## src/rtl/bomb_fuse_timer.sv

```systemverilog
// Bomb fuse timer: IDLE -> FUSE (FUSE_TICKS) -> BLAST (BLAST_TICKS) -> DONE; CHAIN_DETONATE_EN enables early chain detonation.
// Latency: arm seen at edge N gives fuse_on from N+1; all outputs come from registered state.
// No backpressure: arm in any non-IDLE state is dropped, never queued.
module bomb_fuse_timer #(
    parameter int FUSE_TICKS  = 12,
    parameter int BLAST_TICKS = 4
) (
    input  logic       clk,
    input  logic       reset,
    input  logic       tick,
    input  logic       arm,
    input  logic       chain,
    output logic       busy,
    output logic       fuse_on,
    output logic       explode,
    output logic       blast_active,
    output logic       done,
    output logic [7:0] ticks_left
);

    typedef enum logic [1:0] {
        S_IDLE  = 2'd0,
        S_FUSE  = 2'd1,
        S_BLAST = 2'd2,
        S_DONE  = 2'd3
    } state_t;

    localparam logic [7:0] FUSE_INIT  = 8'(FUSE_TICKS);
    localparam logic [7:0] BLAST_INIT = 8'(BLAST_TICKS);

    state_t     state_q, state_d;
    logic [7:0] ticks_q, ticks_d;
    logic       explode_q, explode_d;
    logic       chain_req;

`ifdef CHAIN_DETONATE_EN
    assign chain_req = chain;
`else
    // Port kept for pin compatibility; the fuse always runs its full length.
    logic unused_chain;
    assign unused_chain = chain;
    assign chain_req    = 1'b0;
`endif

    always_ff @(posedge clk) begin
        if (reset) begin
            state_q   <= S_IDLE;
            ticks_q   <= 8'd0;
            explode_q <= 1'b0;
        end else begin
            state_q   <= state_d;
            ticks_q   <= ticks_d;
            explode_q <= explode_d;
        end
    end

    always_comb begin
        state_d = state_q;
        ticks_d = ticks_q;
        case (state_q)
            S_IDLE: begin
                if (arm) begin
                    state_d = S_FUSE;
                    ticks_d = FUSE_INIT;
                end
            end
            S_FUSE: begin
                // Chain wins over a coincident tick, so the blast is entered only once.
                if (chain_req || (tick && ticks_q <= 8'd1)) begin
                    state_d = S_BLAST;
                    ticks_d = BLAST_INIT;
                end else if (tick) begin
                    ticks_d = ticks_q - 8'd1;
                end
            end
            S_BLAST: begin
                if (tick) begin
                    if (ticks_q <= 8'd1) begin
                        state_d = S_DONE;
                        ticks_d = 8'd0;
                    end else begin
                        ticks_d = ticks_q - 8'd1;
                    end
                end
            end
            S_DONE: begin
                state_d = S_IDLE;
                ticks_d = 8'd0;
            end
            default: begin
                state_d = S_IDLE;
                ticks_d = 8'd0;
            end
        endcase
        explode_d = (state_d == S_BLAST) && (state_q != S_BLAST);
    end

    always_comb begin
        busy         = (state_q != S_IDLE);
        fuse_on      = (state_q == S_FUSE);
        blast_active = (state_q == S_BLAST);
        done         = (state_q == S_DONE);
        explode      = explode_q;
        ticks_left   = ticks_q;
    end

endmodule

```

## config.mk

```make
export PLATFORM = asap7
export DESIGN_NAME = bomb_fuse_timer
export DESIGN_NICKNAME = d
export VERILOG_FILES = /design/src/rtl/bomb_fuse_timer.sv
export SDC_FILE = /design/constraint.sdc
export NUM_CORES = 1
export LEC_CHECK = 0
export ABC_AREA = 1
export BUFFER_PORTS_ARGS = -buffer_cell BUFx2_ASAP7_75t_R
export CORE_ASPECT_RATIO = 1.5
export CORE_MARGIN = 1.5
export CORE_UTILIZATION = 40
export CORNER = BC
export DETAILED_ROUTE_END_ITERATION = 8
export PLACE_DENSITY = 0.72
export SYNTH_ARGS = -nofsm -noshare
export SYNTH_HDL_FRONTEND = slang
export SYNTH_SLANG_ARGS = --single-unit
```

## constraint.sdc

```tcl
# times in ps, capacitances in fF
create_clock -name clk -period 152 [get_ports clk]
set_input_delay 7.6 -clock clk [delete_from_list [all_inputs] [get_ports clk]]
set_output_delay 7.6 -clock clk [all_outputs]
set_load 1 [all_outputs]
```

* Word level (Yosys, flattened, before mapping)
Index checks and enable logic that the tools add are counted.
** Word-level totals
- Register bits after elaboration :: 11
- Latch bits :: 0
- Bits in writable memories :: 0
- Bits in read-only memories :: 0
- Bits of input ports :: 5
- Logic and storage cells :: 29
- Memories kept :: 0
** Cells by class
- Add/sub/neg operators :: 1
- Multipliers :: 0
- Divide/modulo/power cells :: 0
- Magnitude comparators :: 1
- Equality and inequality tests :: 8
- Shift-type cells :: 0
- Muxes and demuxes :: 11
- Bitwise logic cells :: 0
- Reductions and logical operators :: 5
** Operator list (count)
- $mux 8 :: 5
- $pmux 8 s4 :: 1
- $le 8x1->1 const B :: 1
- $mux 2 :: 4
- $pmux 2 s4 :: 1
- $sub 8x1->8 const B :: 1
- $eq 2x2->1 const B :: 3
- $ne 2x2->1 const B :: 3
- $ne 3x2->1 const B :: 1
- $reduce_and 3->1 :: 1
- $eq 2x1->1 const B :: 1
- $logic_and 1x1->1 :: 2
- $logic_not 2->1 :: 1
- $reduce_bool 2->1 :: 1

* Longest topological paths before layout
- Word-level depth :: 6
- Mapped depth :: 9
- Mapped depth without buffers :: 8

* Least setup slack after synthesis
Ideal clock, no wire load.
- Path type :: reg2reg
- From :: register ticks_q[4] (netlist: ticks_left[4])
- To :: register ticks_q[4] (netlist: ticks_left[4])
- Library setup time :: 14.4 ps
- Arrival time :: 156.3 ps
- Data required time :: 137.6 ps
- Setup slack :: -18.7 ps
- Cell stages (with the launch flop) :: 8
- Buffers on the path :: 0
- Cells stage by stage :: DFFHQNx1 -> NAND2x2 -> NOR2x1 -> NAND2x1 -> NOR2x2 -> OAI21x1 -> NAND2x2 -> AOI21x1
** Between the ends
- Cells in the longest elaborated chain, start to end :: 4
- Elaborated cells on any way between the ends :: 10
- Those cells by class :: add/sub (1); order compare (1); eq/ne (1); mux (5); reduce/logical (2)
** Ends and longest elaborated chain
- start, declared :: RTL line 32 : logic [7:0] ticks_q, ticks_d;
- start signal, assigned :: RTL line 52 : ticks_q <= ticks_d;
- $sub 8x1->8 or $le 8x1->1 (tied branches)
- $mux 8, or another cell as far along :: RTL line 78 : if (ticks_q <= 8'd1) begin
- $mux 8, or another cell as far along :: RTL line 77 : if (tick) begin
- $pmux 8 s4 or $reduce_and 3->1 (tied branches)
Several ways; a longest one is shown, not always the timed one. The select of a mux whose other input is x is not followed.
A chain may end at the register's enable or synchronous reset.

* Worst setup path in the final report
- From :: register state_q[0]
- To :: register ticks_q[4] (netlist: ticks_left[4])
** Between the ends
- Cells in the longest elaborated chain, start to end :: 3
- Elaborated cells on any way between the ends :: 9
- Those cells by class :: eq/ne (6); mux (1); reduce/logical (2)
** Ends and longest elaborated chain
- start, declared :: RTL line 31 : state_t state_q, state_d;
- start signal, assigned :: RTL line 51 : state_q <= state_d;
- $eq 2x1->1, or another cell as far along :: RTL line 60 : case (state_q)
- $ne 3x2->1 (no line) or $ne 2x2->1 (tied branches)
- $reduce_and 3->1 (no line)
Several ways; a longest one is shown, not always the timed one.

==> metrics.md <==
| Metric | Value |
|---|---|
| Outcome | finished with violations |
| Failing checks | negative setup slack |
| Most frequent cells in the layout | BUFx3, BUFx2, INVx1 |
| Io pins | 18 |
| Hold Crit Class | input pin to register |
| # clock sinks | 11 |
| Ratio of cells with drive above 1 in the final layout | 0.551 |
| Worst EP arrival | 189 ps |
| Smallest setup slack after layout | -10.2 ps |
| Syn avg cell area | ~0.12 µm² |
| Placeable core area | around 25 µm² |
| Synth area leaders | DFFHQNx1, NOR2x1, NAND2x1, INVx1, XOR2x2 |
| First-pass GRT wire length | around 340 µm |
| Fin crit share | 1.07 |
| Largest net degree at the start of global routing | 7 |
| Most common cell after layout, fill and taps aside | BUFx3 |
| Syn nets | 91 |
| Max_cap viols | 0 |
| Final net count | roughly 130 |
| Drt wl/cell | approximately 1.1 µm |
| CP endpoint kind | register |
| Synth cell types | 21 |
| CP max FO | 5 |
| Fmax achieved | 6170 MHz |
| Die area | about 66 µm² |
| Root buffer cell | BUFx2 |
| Fillers | between 150 and 200 |
| # hold bufs at CTS | 0 |
| Port bufs | 16 |
| Worst Skew | ~1.7 ps |
| Via/cell ratio | 4.44 |
| Post-synth top area share | 0.307 |
| DRC Markers | 0 |
| Rel. slew slack | 0.877 |
| Area leader, netlist | DFFHQNx1 |
| Power Density | 44100 nW/µm² |
| Remaining antenna violation count | 0 |
| Worst-margin pin slew | between 30 and 40 ps |
| Row Count | 22 |
| Critical setup path kind | register to register |
| Final Hold Vio Count | 0 |
| Antenna diode count | 0 |
| Clock Pin Slew Worst Setup and Hold Paths | roughly 15 ps |
| #FFs+latches synth | 11 |
| Sequential area share after synthesis | 0.307 |
| Area delta synth->final | 45.9% |
| RSZ-0062 raised after global routing | true |
| Starting DRT DRC Count | 1 |
| Final setup fails | 6 |
| Slew Viols, Final | 0 |
| Max Root-Sink Buffers | 2 |
| Dpl hpwl | 169 µm |
| Vias in the first global route | about 850 |
| Synth warnings | 1 |
| Post-DP Area | roughly 15 µm² |
| Height of the chip | between 9 and 10 µm |
| Crit path time final | about 160 ps |
| Worst Setup Start Kind | register |
| CTS tree | built |
| Cell count after synthesis | 86 |
| Chip Width | about 7.2 µm |
| GRT Total Usage | 0.0395 |
| Grt ovf | 0 |
| Clock Latency Late Sink | 30 ps |
| H-tree depth | 1 |
| Setup TNS | -51.0 ps |
| Peak supply drop | ~13 mV |
| Routed WL | ~190 µm |
| P_leak | about 10 nW |
| GPL Wtd Cong | between 0.5 and 0.6 |
| Mapped Area | 10.5 µm² |
| Crit path required time | about 180 ps |
| Vias | 760 |
| Starting density of the core | 0.423 |
| Num CTS Buffers | 3 |
| First drt pass iteration count | 2 |
| Fin area | between 15 and 20 µm² |
==> metrics by stage <==
stage,power (mW),std cells,worst slack [ps],hold slack (ps),util
4_1_cts,0.678,171,-11.0,7.07,0.617
6_report,0.672,171,-10.2,6.42,0.617
5_1_grt,0.699,171,-17.6,8.63,0.617
3_3_place_gp,0.596,166,-12.9,39.4,0.599
2_1_floorplan,0.469,86,-13.1,24.4,-
3_5_place_dp,0.600,166,-16.9,39.5,0.599
==> what timing repair did <==
action / in CTS / in global routing
gates resized for setup: 2 / 0
endpoints found under the setup margin: 9 / 8
setup buffers: 1 / 0
pin swaps: 6 / 2
endpoints found under the hold margin: 0 / 0
==> area by class of cell <==
class / instances / area, µm² / area share
Multi-Input combinational cell: 55 / 6.40 / 0.420
Sequential cell: 11 / 3.25 / 0.213
Timing Repair Buffer: 38 / 3.09 / 0.203
Tap cell: 44 / 1.28 / 0.0841
Clock buffer: 4 / 0.292 / 0.0191
Inverter: 19 / 0.933 / 0.0612
==> cells in the mapped netlist, drive strengths merged <==
master	count
NAND2	13
DFFHQN	11
INV	19
AND2	2
OA21	4
AND3	1
OAI21	3
AO21	3
NOR3	2
AND4	1
BUF	1
NOR2	16
NAND3	1
AOI21	5
XOR2	4
==> registers in the layout, summed over array words and instances, names as in the netlist <==
signal      flops
ticks_left      8
explode         1
state_q         2
==> logic make-up after synthesis <==
logic type | synth area share
compound gates | 0.153
flops | 0.307
buf+inv | 0.103
simple gates | 0.375
xor+xnor | 0.0614
==> power by group <==
group / leakage, nW / switching, mW / internal [mW] / total [mW]
sequential: 1.91 / 0.0241 / 0.153 / 0.177
clock: 0.174 / 0.0378 / 0.0349 / 0.0727
combinational: 8.09 / 0.212 / 0.211 / 0.423
==> routing by layer <==
layer | wire, µm | up-vias | global-route usage
M1 | - | 339 | -
M2 | 65 | 389 | 0.0693
M3 | 101 | 22 | 0.0883
M4 | 12 | 10 | 0.0185
M5 | 6 | 0 | 0.0142
M6 | 0 | 0 | 0
M7 | 0 | - | 0
==> path summary, 6_finish.rpt <==
path | from | to | depth (start not counted) | slack, ps
worst max-delay path | state_q[0] | ticks_left[4] | 8 | -10
worst min-delay path | reset | state_q[0] | 3 | 6
worst max register to register | state_q[0] | ticks_left[4] | 8 | -10
worst min register to register | ticks_left[5] | ticks_left[5] | 3 | 54
==> critical path, stage by stage, from the launching register on <==
cell      delay, ps
DFFHQNx2         53
NOR2x2           15
INVx3             8
NAND2x2           8
NAND2x2          19
NOR2x1           19
NAND2x1          15
BUFx3            15
AOI21x1           7
Note: power is estimated with default switching activity, not from simulation.
